File: src/rtl/arb_pkg.sv
// Shared constants and helpers for the arbiter family.
package arb_pkg;

  localparam int MODE_RR    = 0;
  localparam int MODE_FIXED = 1;

  // Bit width needed to hold values 0..v-1, never less than one bit.
  function automatic int clog2_min1(input int v);
    int r;
    r = $clog2(v);
    return (r < 1) ? 1 : r;
  endfunction

endpackage

File: src/rtl/rr_pick.sv
// Combinational rotating priority pick: first set bit of req at or after start, wrapping modulo N.
module rr_pick #(
  parameter int N  = 4,
  parameter int IW = 2
) (
  input  logic [N-1:0]  req,
  input  logic [IW-1:0] start,
  output logic [N-1:0]  winner,
  output logic          found
);

  logic [N-1:0] rot;
  logic [N-1:0] win_rot;

  // start is always below N, so the double-width shift is an exact rotation even for non-power-of-2 N.
  assign rot = N'({req, req} >> start);

  // NOTE: every variable written here gets a default first, so no path leaves a latch behind.
  always_comb begin
    win_rot = '0;
    found   = 1'b0;
    for (int i = 0; i < N; i++) begin
      if (rot[i] && !found) begin
        win_rot[i] = 1'b1;
        found      = 1'b1;
      end
    end
  end

  // Rotate the one-hot back into requester numbering.
  assign winner = N'(({win_rot, win_rot} << start) >> N);

endmodule

File: src/rtl/rr_arbiter.sv
// N-way arbiter with registered one-hot grant, round-robin or fixed priority, grant lock and optional hold cap.
module rr_arbiter
  import arb_pkg::*;
#(
  parameter int N        = 4,
  parameter int MODE     = MODE_RR,
  parameter int MAX_HOLD = 0
) (
  input  logic                     clock,
  input  logic                     reset,
  input  logic [N-1:0]             req,
  output logic [N-1:0]             grant,
  output logic                     grant_valid,
  output logic [clog2_min1(N)-1:0] grant_idx
);

  localparam int IW = clog2_min1(N);
  localparam int HW = clog2_min1(MAX_HOLD + 1);

  localparam logic [IW-1:0] LAST_RST = IW'(N - 1);
  localparam logic [HW-1:0] HOLD_CAP = HW'(MAX_HOLD);
  localparam logic [HW-1:0] HOLD_SAT = {HW{1'b1}};

  logic [N-1:0]  grant_q,  grant_d;
  logic          valid_q,  valid_d;
  logic [IW-1:0] idx_q,    idx_d;
  logic [IW-1:0] last_q,   last_d;
  logic [HW-1:0] hold_q,   hold_d;

  logic          holder_keeps;
  logic          others_waiting;
  logic          cap_expire;
  logic [N-1:0]  cand;
  logic [IW-1:0] start;
  logic [N-1:0]  winner;
  logic          found;
  logic [IW-1:0] winner_idx;

  assign holder_keeps   = |(grant_q & req);
  assign others_waiting = |(req & ~grant_q);
  assign cap_expire     = (MAX_HOLD > 0) && (hold_q == HOLD_CAP) && others_waiting;

  // On expiry the current holder sits out this pick; someone else is guaranteed to be waiting.
  assign cand = cap_expire ? (req & ~grant_q) : req;

  always_comb begin
    start = '0;
    if (MODE != MODE_FIXED)
      start = (last_q == LAST_RST) ? '0 : last_q + 1'b1;
  end

  rr_pick #(
    .N  (N),
    .IW (IW)
  ) u_pick (
    .req    (cand),
    .start  (start),
    .winner (winner),
    .found  (found)
  );

  always_comb begin
    winner_idx = '0;
    for (int i = 0; i < N; i++)
      if (winner[i]) winner_idx = IW'(i);
  end

  always_comb begin
    grant_d = grant_q;
    valid_d = valid_q;
    idx_d   = idx_q;
    last_d  = last_q;
    hold_d  = hold_q;
    if (holder_keeps && !cap_expire) begin
      if (hold_q != HOLD_SAT) hold_d = hold_q + 1'b1;
    end else if (found) begin
      grant_d = winner;
      valid_d = 1'b1;
      idx_d   = winner_idx;
      last_d  = winner_idx;
      hold_d  = HW'(1);
    end else begin
      grant_d = '0;
      valid_d = 1'b0;
      idx_d   = '0;
      hold_d  = '0;
    end
  end

  // NOTE: state registers use non-blocking assignments so every flop samples pre-edge values.
  always_ff @(posedge clock) begin
    if (reset) begin
      grant_q <= '0;
      valid_q <= 1'b0;
      idx_q   <= '0;
      last_q  <= LAST_RST;
      hold_q  <= '0;
    end else begin
      grant_q <= grant_d;
      valid_q <= valid_d;
      idx_q   <= idx_d;
      last_q  <= last_d;
      hold_q  <= hold_d;
    end
  end

  assign grant       = grant_q;
  assign grant_valid = valid_q;
  assign grant_idx   = idx_q;

endmodule

File: config.mk
export PLATFORM = asap7
export DESIGN_NAME = rr_arbiter
export DESIGN_NICKNAME = d
export VERILOG_FILES = /design/src/rtl/arb_pkg.sv /design/src/rtl/rr_pick.sv /design/src/rtl/rr_arbiter.sv
export SDC_FILE = /design/constraint.sdc
export NUM_CORES = 1
export LEC_CHECK = 0
export BUFFER_PORTS_ARGS = -buffer_cell BUFx2_ASAP7_75t_R
export CAP_MARGIN = 30
export CORE_ASPECT_RATIO = 0.8
export CORE_UTILIZATION = 34
export CORNER = TC
export DETAILED_ROUTE_END_ITERATION = 8
export PLACE_DENSITY = 0.56
export SLEW_MARGIN = 20
export SYNTH_ARGS = -nofsm -noshare
export SYNTH_HDL_FRONTEND = slang
export SYNTH_HIERARCHICAL = 1
export SYNTH_MINIMUM_KEEP_SIZE = 0
export SYNTH_SLANG_ARGS = --single-unit
File: constraint.sdc
# times in ps, capacitances in fF
create_clock -name clock -period 280 [get_ports clock]
set_clock_uncertainty 10 [all_clocks]
set_input_delay 14 -clock clock [delete_from_list [all_inputs] [get_ports clock]]
set_output_delay 14 -clock clock [all_outputs]
set_load 0.5 [all_outputs]
==> metrics.md, run 1 <==
| Metric | Value |
|---|---|
| RSZ-0062 raised after global routing | `true` |
| Slew HR | `78.35%` |
| VDD IR-drop max | `6.480 mV` |
| Core area | `24.96 µm²` |
| Worst Max-Slew Pin Slew | `69.29 ps` |
| Die height | `6.663 µm` |
| Area grow syn2layout | `21.61%` |
| Hold Crit Depth | `3` |
| Total CTS buffers | `3` |
| Multi-input combinational cell area | `5.511 µm²` |
| Synth warnings | `33` |
| Final GP Congestion | `0.4858` |
| Seq/Total Area, Yosys | `28.39%` |
| Startpoint Class | `register` |
| Root Driver | `BUFx2` |
| Worst Path Arrival | `304 ps` |
| Worst setup margin | `4.257 ps` |
| GR Overflow Total | `0` |
| H-Tree Level Count | `1` |
| Row cnt | `16` |
| Max Fclk | `3.627 GHz` |
| Die width | `7.829 µm` |
| Fin crit period | `275.7 ps` |
| Max FO, Critical Path | `7` |
| P_leak | `9.891 nW` |
| Drt initial violations | `24` |
| Initial Utilization | `37.03%` |
| Status | `complete, no violations` |
| Nets@finish | `99` |
| TritonRoute pass-1 iters | `2` |
| Antenna Cells | `0` |
| Vias in the first global route | `686` |
| CTS tree | `done` |
| DR vias | `763` |
| Slowest CP cell | `DFFHQNx2` |
| Cells after synthesis | `76` |
| Delay-heaviest family, CP | `simple AND/OR/NAND/NOR gates` |
| First-pass GRT wire length | `294 µm` |
| Max Slew Vio Count | `0` |
| CP required | `308 ps` |
| Reg-to-reg slack, setup | `4 ps` |
| Fin area | `11.24 µm²` |
| Synth unique cells | `27` |
| Syn Nets | `82` |
| Pre-CTS setup slack | `4.206 ps` |
| Final Hold Viols | `0` |
| Die area | `52.16 µm²` |
| Vias per cell | `6.153` |
| Seq. cell area | `2.639 µm²` |
| HPWL Detailed | `132.3 µm` |
| Share of layout cells above drive strength 1 | `56.52%` |
| Largest net degree at the start of global routing | `10` |
| Cell Area, Synth | `9.244 µm²` |
| PD cells | `18650 mW/mm²` |
| Max_cap viols | `0` |
| Clk sinks | `9` |
| Cells on worst reg2reg path | `7` |
| Slowest stage delay, CP | `62 ps` |
| IO Pins | `13` |
| CP endpoint kind | `register` |
| Global Route Usage Sum | `4.622%` |
| Max clock buf depth | `2` |
| # fillers | `136` |
| Reg clk slew, reported paths | `19 ps` |
| Setup CP Type | `register to register` |
| Post-DP Area | `10.79 µm²` |
| Syn avg cell area | `0.1216 µm²` |
| Worst skew pair latency | `40 ps` |
| Crit-path cells | `XOR2x2, NAND2x2, NAND2x1, OA211x2, OR2x2, OR5x1, OA21x2` |
| Sum of buffers and inverters on the critical path | `0` |
| Critical Path Stages | `7` |
| Setup violations, final | `0` |
| WL per Instance | `1.411 µm` |
| Post-route DRC violation count | `0` |
| Routed Antenna Nets | `0` |
| HP Class | `primary input to register` |
| Post-route clock period utilization | `98.48%` |
| Final WL | `175 µm` |
| Synthesis-stage register bit count | `9` |
| I/O Buffers | `12` |
## state kept, by name, summed over array words and instances (netlist names)
register     flops
grant            4
grant_idx        2
last_q           2
grant_valid      1
## worst paths after layout
check / endpoint / from
worst min-delay path: last_q[0] / reset
worst max register to register: last_q[1] / last_q[0]
worst max-delay path: last_q[1] / last_q[0]
worst min register to register: last_q[1] / last_q[1]
## repair_timing
action | in CTS | in global routing
hold buffers | 1 | 0
setup buffers | 0 | 1
endpoints found under the setup margin | 0 | 3
gates resized for setup | 0 | 0
hold endpoints to repair | 1 | 0
## kinds of logic after synthesis
family	synth area share, %
AO/OA/AOI/OAI	40.54
buffers and inverters	11.99
AND/OR/NAND/NOR	17.35
flip-flops	28.39
XOR/XNOR	1.735
## cell usage in the layout (no fill, tap or decap), types with 2 or more instances in the layout
cell and instances:
INVx1 9, AO21x1 4, OA211x2 2, AOI21x1 2, INVx2 2, INVx3 2, AND4x1 6, OA21x2 16
DFFHQNx1 8, BUFx2 17, AOI22x1 2, NAND2x1 2, BUFx3 2, OR4x1 2, AO22x2 2, OR2x2 2
## worst register-to-register path: stages, from the launching register on
cell,delay (ps)
DFFHQNx2,62
XOR2x2,43
NAND2x2,21
NAND2x1,10
OA211x2,40
OR2x2,27
OR5x1,41
OA21x2,19
## cell type report
class / instances / share of cell area, %
Clock buffer: 4 / 2.594
Inverter: 14 / 6.615
Sequential cell: 9 / 23.48
Timing Repair Buffer: 15 / 9.987
Tap cell: 32 / 8.301
Multi-Input combinational cell: 50 / 49.03
## metal layers
metal / vias up / wire [µm] / GRT usage [%]
M7: - / 0 / 0
M6: 0 / 0 / 0
M5: 0 / 4 / 1.553
M4: 12 / 15 / 3.092
M3: 42 / 79 / 7.890
M2: 404 / 76 / 10.38
M1: 305 / - / -
## power breakdown
group	switching [mW]	leakage (nW)	internal, mW
combinational	0.0566	7.55	0.0607
sequential	0.00567	2.07	0.0578
clock	0.0143	0.273	0.0144
total	0.0766	9.89	0.133
## cells in the mapped netlist
| cell type | n | area, µm² |
|---|---|---|
| OR2x2 | 2 | 0.1750 |
| BUFx2 | 1 | 0.07290 |
| AO31x2 | 1 | 0.2333 |
| AOI21x1 | 2 | 0.2333 |
| OA211x2 | 2 | 0.2333 |
| XOR2x2 | 1 | 0.1604 |
| NAND2x2 | 1 | 0.1458 |
| AND3x1 | 1 | 0.08748 |
| AND4x1 | 6 | 0.6124 |
| OR5x1 | 1 | 0.1166 |
| AO21x2 | 1 | 0.1021 |
| AND2x2 | 1 | 0.08748 |
| INVx2 | 2 | 0.1166 |
| INVx4 | 1 | 0.08748 |
| OAI22x1 | 1 | 0.1458 |
| DFFHQNx1 | 9 | 2.624 |
| NAND2x1 | 2 | 0.1750 |
| OA21x2 | 16 | 1.633 |
| AO22x2 | 2 | 0.2916 |
| AOI22x1 | 2 | 0.2916 |
| OR4x1 | 2 | 0.2041 |
| INVx3 | 2 | 0.1458 |
| AO32x1 | 1 | 0.1166 |
| OAI21x1 | 1 | 0.1166 |
| AO21x1 | 4 | 0.3499 |
| INVx1 | 9 | 0.3937 |
| BUFx6f | 2 | 0.2916 |
## stage by stage
| step | hold WS, ps | utilization, % | TNS [ps] | instances | power (mW) |
|---|---|---|---|---|---|
| 5_1_grt | 1.123 | 45.04 | -4.464 | 124 | 0.2169 |
| 2_1_floorplan | 8.063 | - | -38.74 | 76 | 0.1698 |
| 6_report | 1.623 | 45.04 | 0 | 124 | 0.2096 |
| 4_1_cts | 1.133 | 44.68 | 0 | 123 | 0.2082 |
| 3_3_place_gp | 27.97 | 43.22 | 0 | 118 | 0.1804 |
| 3_5_place_dp | 28.42 | 43.22 | 0 | 118 | 0.1802 |
Power figures use the tool's default switching activity.
==> inputs of run 2 (changes only) <==
PLACE_DENSITY = 0.54   (was 0.56)
clock period = 317 ps   (was 280 ps; I/O delays follow)
==> run 2 against run 1 <==
  * Die area unchanged
  * Critical path type unchanged
  * First-iteration DRC count is 92% higher
  * Worst setup slack better by 38 ps
  * Sequential share of layout area up 0.084 points
  * Clock power decreased by 14%
==> metrics.md, run 2 (synthesis results as in run 1) <==
| Metric | Value |
|---|---|
| First-pass GRT wire length | `302 µm` |
| Total CTS buffers | `3` |
| Post-CTS setup buffer count | `0` |
| Fin area | `11.14 µm²` |
| DR vias | `703` |
| Setup violations, final | `0` |
| Critical hold path startpoint | `reset` |
| Max reg flops | `4` |
| Worst skew pair latency | `39 ps` |
| Reg-to-reg slack, setup | `42 ps` |
| Startpoint Class | `register` |
| Reg clk slew, reported paths | `18 ps` |
| TritonRoute pass-1 iters | `3` |
| Core area | `24.96 µm²` |
| Min-Delay Endpoint | `last_q[0]` |
| P_leak | `9.670 nW` |
| Die height | `6.663 µm` |
| Status | `complete, no violations` |
| Die width | `7.829 µm` |
| PD cells | `16370 mW/mm²` |
| Antenna Cells | `0` |
| Post-CTS sizing | `0` |
| Vias in the first global route | `718` |
| Worst Max-Slew Pin Slew | `65.58 ps` |
| CP endpoint kind | `register` |
| CP required | `344 ps` |
| Final Hold Viols | `0` |
| Final GP Congestion | `0.4823` |
| Clk sinks | `9` |
| VDD IR-drop max | `5.123 mV` |
| Global Route Usage Sum | `4.762%` |
| HPWL Detailed | `132.7 µm` |
| Routed Antenna Nets | `0` |
| Slew HR | `79.51%` |
| Initial Utilization | `37.03%` |
| Drt initial violations | `46` |
| Post-route clock period utilization | `86.66%` |
| Hold Crit Depth | `3` |
| Vias per cell | `5.715` |
| Final core occ | `44.63%` |
| Row cnt | `16` |
| HP Class | `primary input to register` |
| I/O Buffers | `12` |
| Most frequent cells in the layout | `17 x BUFx2, 16 x OA21x2, 9 x INVx1, 9 x DFFHQNx1, 6 x AND4x1` |
| Setup CP Type | `register to register` |
| Final WL | `173 µm` |
| Max_cap viols | `0` |
| CTS tree | `done` |
| Commonest non-fill, non-tap cell in the layout | `BUFx2` |
| Post-DP Area | `10.77 µm²` |
| Reg-to-Reg Start | `last_q[1]` |
| Final TNS setup | `0 ps` |
| H-Tree Level Count | `1` |
| WL per Instance | `1.407 µm` |
| Post-route DRC violation count | `0` |
| Multi-input combinational cell area | `5.511 µm²` |
| Max Fclk | `3.640 GHz` |
| Area grow syn2layout | `20.50%` |
| Root Driver | `BUFx2` |
| Largest net degree at the start of global routing | `10` |
| Worst Path Arrival | `302 ps` |
| Max FO, Critical Path | `7` |
| Critical path launch point | `last_q[1]` |
| Die area | `52.16 µm²` |
| Share of layout cells above drive strength 1 | `54.95%` |
| Nets@finish | `98` |
| Fin crit period | `274.7 ps` |
| Seq. cell area | `2.624 µm²` |
| IO Pins | `13` |
| GR Overflow Total | `0` |
| # fillers | `142` |
| RSZ-0062 raised after global routing | `false` |
| Cells on worst reg2reg path | `7` |
| Reg2Reg Capture Point | `last_q[0]` |
| Max Slew Vio Count | `0` |
| Max clock buf depth | `2` |
## run 2: cell types whose count changed in the layout (fill, tap and decap cells not counted), sizes merged
cell	before	now
BUF	19	18
## run 2: worst max-delay path, cell delays in order, from the launching register on
cell and delay (ps):
DFFHQNx1 58, XOR2x2 53, AO21x1 22, AO32x1 30, INVx1 11, AO21x1 25, OR4x1 38, AO21x2 25
## run 2: layout make-up
cell class                 instances  share of cell area, %
sequential                         9                  23.56
timing repair buffer              14                  9.293
multi-input combinational         50                  49.48
clock buffer                       4                  2.618
tap                               32                  8.377
inverter                          14                  6.675
## run 2: through the flow
step | total power, mW | hold slack, ps | std cells | worst slack [ps]
floorplan | 0.1498 | 13.72 | 76 | 19.66
global placement | 0.1593 | 33.70 | 118 | 43.71
detailed placement | 0.1587 | 33.84 | 118 | 39.38
CTS | 0.1835 | 5.206 | 123 | 42.68
global route | 0.1897 | 5.134 | 123 | 35.05
finish | 0.1824 | 6.379 | 123 | 42.29
## run 2: worst max-delay path by stage
stage / end / slack, ps / cells after the start
2_1_floorplan: grant_idx[0] / 20 / 8
3_3_place_gp: grant_idx[0] / 44 / 7
3_5_place_dp: grant_idx[0] / 39 / 7
4_1_cts: last_q[1] / 43 / 7
5_1_grt: last_q[1] / 35 / 7
6_report: last_q[0] / 42 / 7
## run 2: what timing repair did
item	4_1_cts	5_1_grt
setup endpoints to repair	0	0
hold endpoints to repair	1	0
hold buffers	1	0
## run 2: layer usage
layer  wire, µm  vias up  GRT usage (%)
M1            -      303              -
M2           76      365          10.78
M3           74       26          7.761
M4           12        9          3.255
M5            9        0          1.898
M6            0        0              0
M7            0        -              0
## run 2: where the power goes
group / leakage [nW] / internal [mW] / switching (mW)
Sequential: 2.02 / 0.0507 / 0.00497
Combinational: 7.38 / 0.0523 / 0.0497
Clock: 0.273 / 0.0127 / 0.0119
Total: 9.67 / 0.116 / 0.0666
==> inputs of run 3 (changes only) <==
ABC_AREA = 1   (was unset)
CTS_BUF_LIST = BUFx16f_ASAP7_75t_R   (was unset)
PLACE_DENSITY = 0.52   (was 0.54)
RECOVER_POWER = 25   (was unset)
==> run 3 against run 2 <==
  * Area after synthesis is 50% higher
  * Critical path type unchanged
  * Sequential share of layout area down 9.6 points
  * Final cell count is 55% higher
  * Count of clock-buffer cells in the layout shrank 1
  * Largest power group unchanged
  * The run now ends with setup timing unresolved
  * Register-to-register slack worse by 56 ps
==> metrics.md, run 3 <==
| Metric | Value |
|---|---|
| Max_cap viols | `0` |
| RSZ-0062 raised after global routing | `true` |
| Sequential power share | `11.3%` |
| Total CTS buffers | `3` |
| Area leader, netlist | `AOI21x1` |
| Setup CP Type | `register to register` |
| HPWL Detailed | `193 µm` |
| Final GP Congestion | `0.5126` |
| Worst Path Arrival | `341 ps` |
| Cell-internal power | `314.1 µW` |
| Max clock buf depth | `2` |
| Largest net degree at the start of global routing | `10` |
| Slew HR | `81.76%` |
| GR Overflow Total | `0` |
| Setup violations, final | `8` |
| Die height | `7.702 µm` |
| Nets@finish | `158` |
| Fin area | `18.87 µm²` |
| Row cnt | `20` |
| Clock power frac | `14.4%` |
| FFs w/ async S/R, synth | `0%` |
| P_leak | `16.26 nW` |
| Crit-path cells | `XOR2x2, INVx6, AOI21x1, NOR2x2, NAND2x2, NOR3x2, AOI21x1, AOI21x1, INVx1, NAND2x1, AOI21x1, AOI21x1, NAND2x1` |
| Slowest CP cell | `DFFHQNx1` |
| Worst skew pair latency | `35 ps` |
| Violated checks | `setup timing` |
| Post-route DRC violation count | `0` |
| Syn avg cell area | `0.1192 µm²` |
| Placed Cells | `178` |
| Status | `complete, but fails checks` |
| Synth warnings | `33` |
| Reg clk slew, reported paths | `8 ps` |
| Area grow syn2layout | `36.50%` |
| Vias in the first global route | `910` |
| Share of layout cells above drive strength 1 | `45.70%` |
| Initial Utilization | `36.18%` |
| Cell Area, Synth | `13.82 µm²` |
| P_sw | `263.5 µW` |
| CTS Hold Bufs | `0` |
| CP dominant cell by count | `AOI21x1` |
| Top-count cell post-synth | `AOI21x1` |
| Post-DP Area | `16.64 µm²` |
| Max Fclk | `3.020 GHz` |
| Worst Max-Slew Pin Slew | `58.38 ps` |
| H-Tree Level Count | `1` |
| Max Slew Vio Count | `0` |
| Startpoint Class | `register` |
| TritonRoute pass-1 iters | `2` |
| Worst setup margin | `-14.14 ps` |
| Slowest stage delay, CP | `54 ps` |
| Vias per cell | `5.105` |
| IO Pins | `13` |
| Final Hold Viols | `0` |
| Root Driver | `BUFx16f` |
| Synthesis-stage register bit count | `9` |
| I/O Buffers | `12` |
| Max reg flops | `4` |
| Synth unique cells | `21` |
| Final WL | `227 µm` |
| VDD IR-drop max | `6.397 mV` |
| Cell Count, Final, Fillers Out | `191` |
| Fin crit period | `331.1 ps` |
| Sw frac | `45.61%` |
| Seq/Total Area, Yosys | `18.99%` |
| Final core occ | `49.39%` |
| PD cells | `30620 mW/mm²` |
| First-pass GRT wire length | `390 µm` |
| DR vias | `975` |
| Global Route Usage Sum | `4.297%` |
| Commonest non-fill, non-tap cell in the layout | `AOI21x1` |
| Most frequent cells in the layout | `27 x AOI21x1, 19 x BUFx3, 16 x NAND2x1, 14 x OAI21x1, 13 x NAND2x2` |
| Die width | `9.128 µm` |
| CP required | `327 ps` |
| Routed Antenna Nets | `0` |
| Post-route clock period utilization | `104.5%` |
| Final TNS setup | `-59.92 ps` |
| Top post-synthesis cells by area | `AOI21x1 23%, DFFHQNx1 19%, NAND2x1 13%, OAI21x1 12%, NAND2x2 9.5%` |
| Top-area cell type share of the netlist area | `22.78%` |
| Drt initial violations | `9` |
| HP Class | `primary input to register` |
| Core area | `38.20 µm²` |
| CP endpoint kind | `register` |
| Max FO, Critical Path | `5` |
| CTS tree | `done` |
| Cells after synthesis | `116` |
| Ys flop type | `DFFHQNx1` |
| WL per Instance | `1.188 µm` |
| Antenna Cells | `0` |
| Syn Nets | `122` |
| Clk sinks | `9` |
| Die area | `70.30 µm²` |
| Comb pwr share | `74.3%` |
| Synth top cells by count | `27 x AOI21x1, 20 x NAND2x1, 14 x OAI21x1` |
[run 3: changes by cell type after synthesis, moves of 6 or more]
cell,change
NAND2x2,+8
AND4x1,-6
AOI21x1,+25
OA21x2,-15
NAND2x1,+18
OAI21x1,+13
[run 3: power groups by stage]
stage / clock network (mW) / logic, mW / registers [mW]
2_1_floorplan: 0 / 0.319 / 0.0668
3_3_place_gp: 0 / 0.387 / 0.0660
3_5_place_dp: 0 / 0.387 / 0.0658
4_1_cts: 0.0841 / 0.421 / 0.0655
5_1_grt: 0.0855 / 0.450 / 0.0659
6_report: 0.0833 / 0.429 / 0.0654
[run 3: timing repair]
item,CTS,global route
resized for setup,7,0
hold endpoints to repair,0,0
setup buffers,6,4
endpoints found under the setup margin,9,9
pin swaps,8,6
[run 3: cell type report]
type | instances | area (µm²)
multi-input cells | 86 | 10.02
flip-flops and latches | 9 | 2.624
inverters | 18 | 1.079
well taps | 40 | 1.166
repair buffers | 34 | 2.974
clock buffers | 3 | 0.9623
fillers | 198 | 19.33
clock inverters | 1 | 0.04374
[run 3: cells by family after synthesis]
logic type | count (synthesis) | synth area share, %
AND/OR/NAND/NOR | 42 | 33.23
buffers and inverters | 21 | 10.23
flip-flops | 9 | 18.99
XOR/XNOR | 1 | 1.160
AO/OA/AOI/OAI | 43 | 36.39
[run 3: worst paths after layout]
check | from | to | slack [ps] | cells past startpoint
worst min register to register | grant_valid | grant_valid | 53 | 3
worst min-delay path | reset | grant_idx[1] | 2 | 2
worst max-delay path | last_q[1] | last_q[0] | -14 | 13
worst max register to register | last_q[1] | last_q[0] | -14 | 13
[run 3: metrics by stage]
stage                     setup slack, ps  hold slack (ps)  total power, mW
after global placement             -26.36            38.15           0.4529
after global routing               -30.61            3.128           0.6011
after floorplan                    -37.98            27.75           0.3858
after CTS                          -14.64            1.265           0.5704
after detailed placement           -24.20            38.09           0.4527
final                              -14.14            1.864           0.5776
[run 3: critical path: cells and delay by family, from the launching register on]
family | cells | cell delay (ps)
buffers and inverters | 2 | 26
and+or+nand+nor | 5 | 83
DFF | 1 | 54
xor gates and xnor gates | 1 | 54
AOI/OAI and AO/OA | 5 | 85
[run 3: metal layers]
layer / vias up / routed length, µm / global-route usage [%]
M3: 27 / 98 / 7.071
M5: 4 / 5 / 1.498
M1: 441 / - / -
M2: 494 / 110 / 10.77
M4: 9 / 12 / 1.712
M7: - / 0 / 0
M6: 0 / 0 / 0
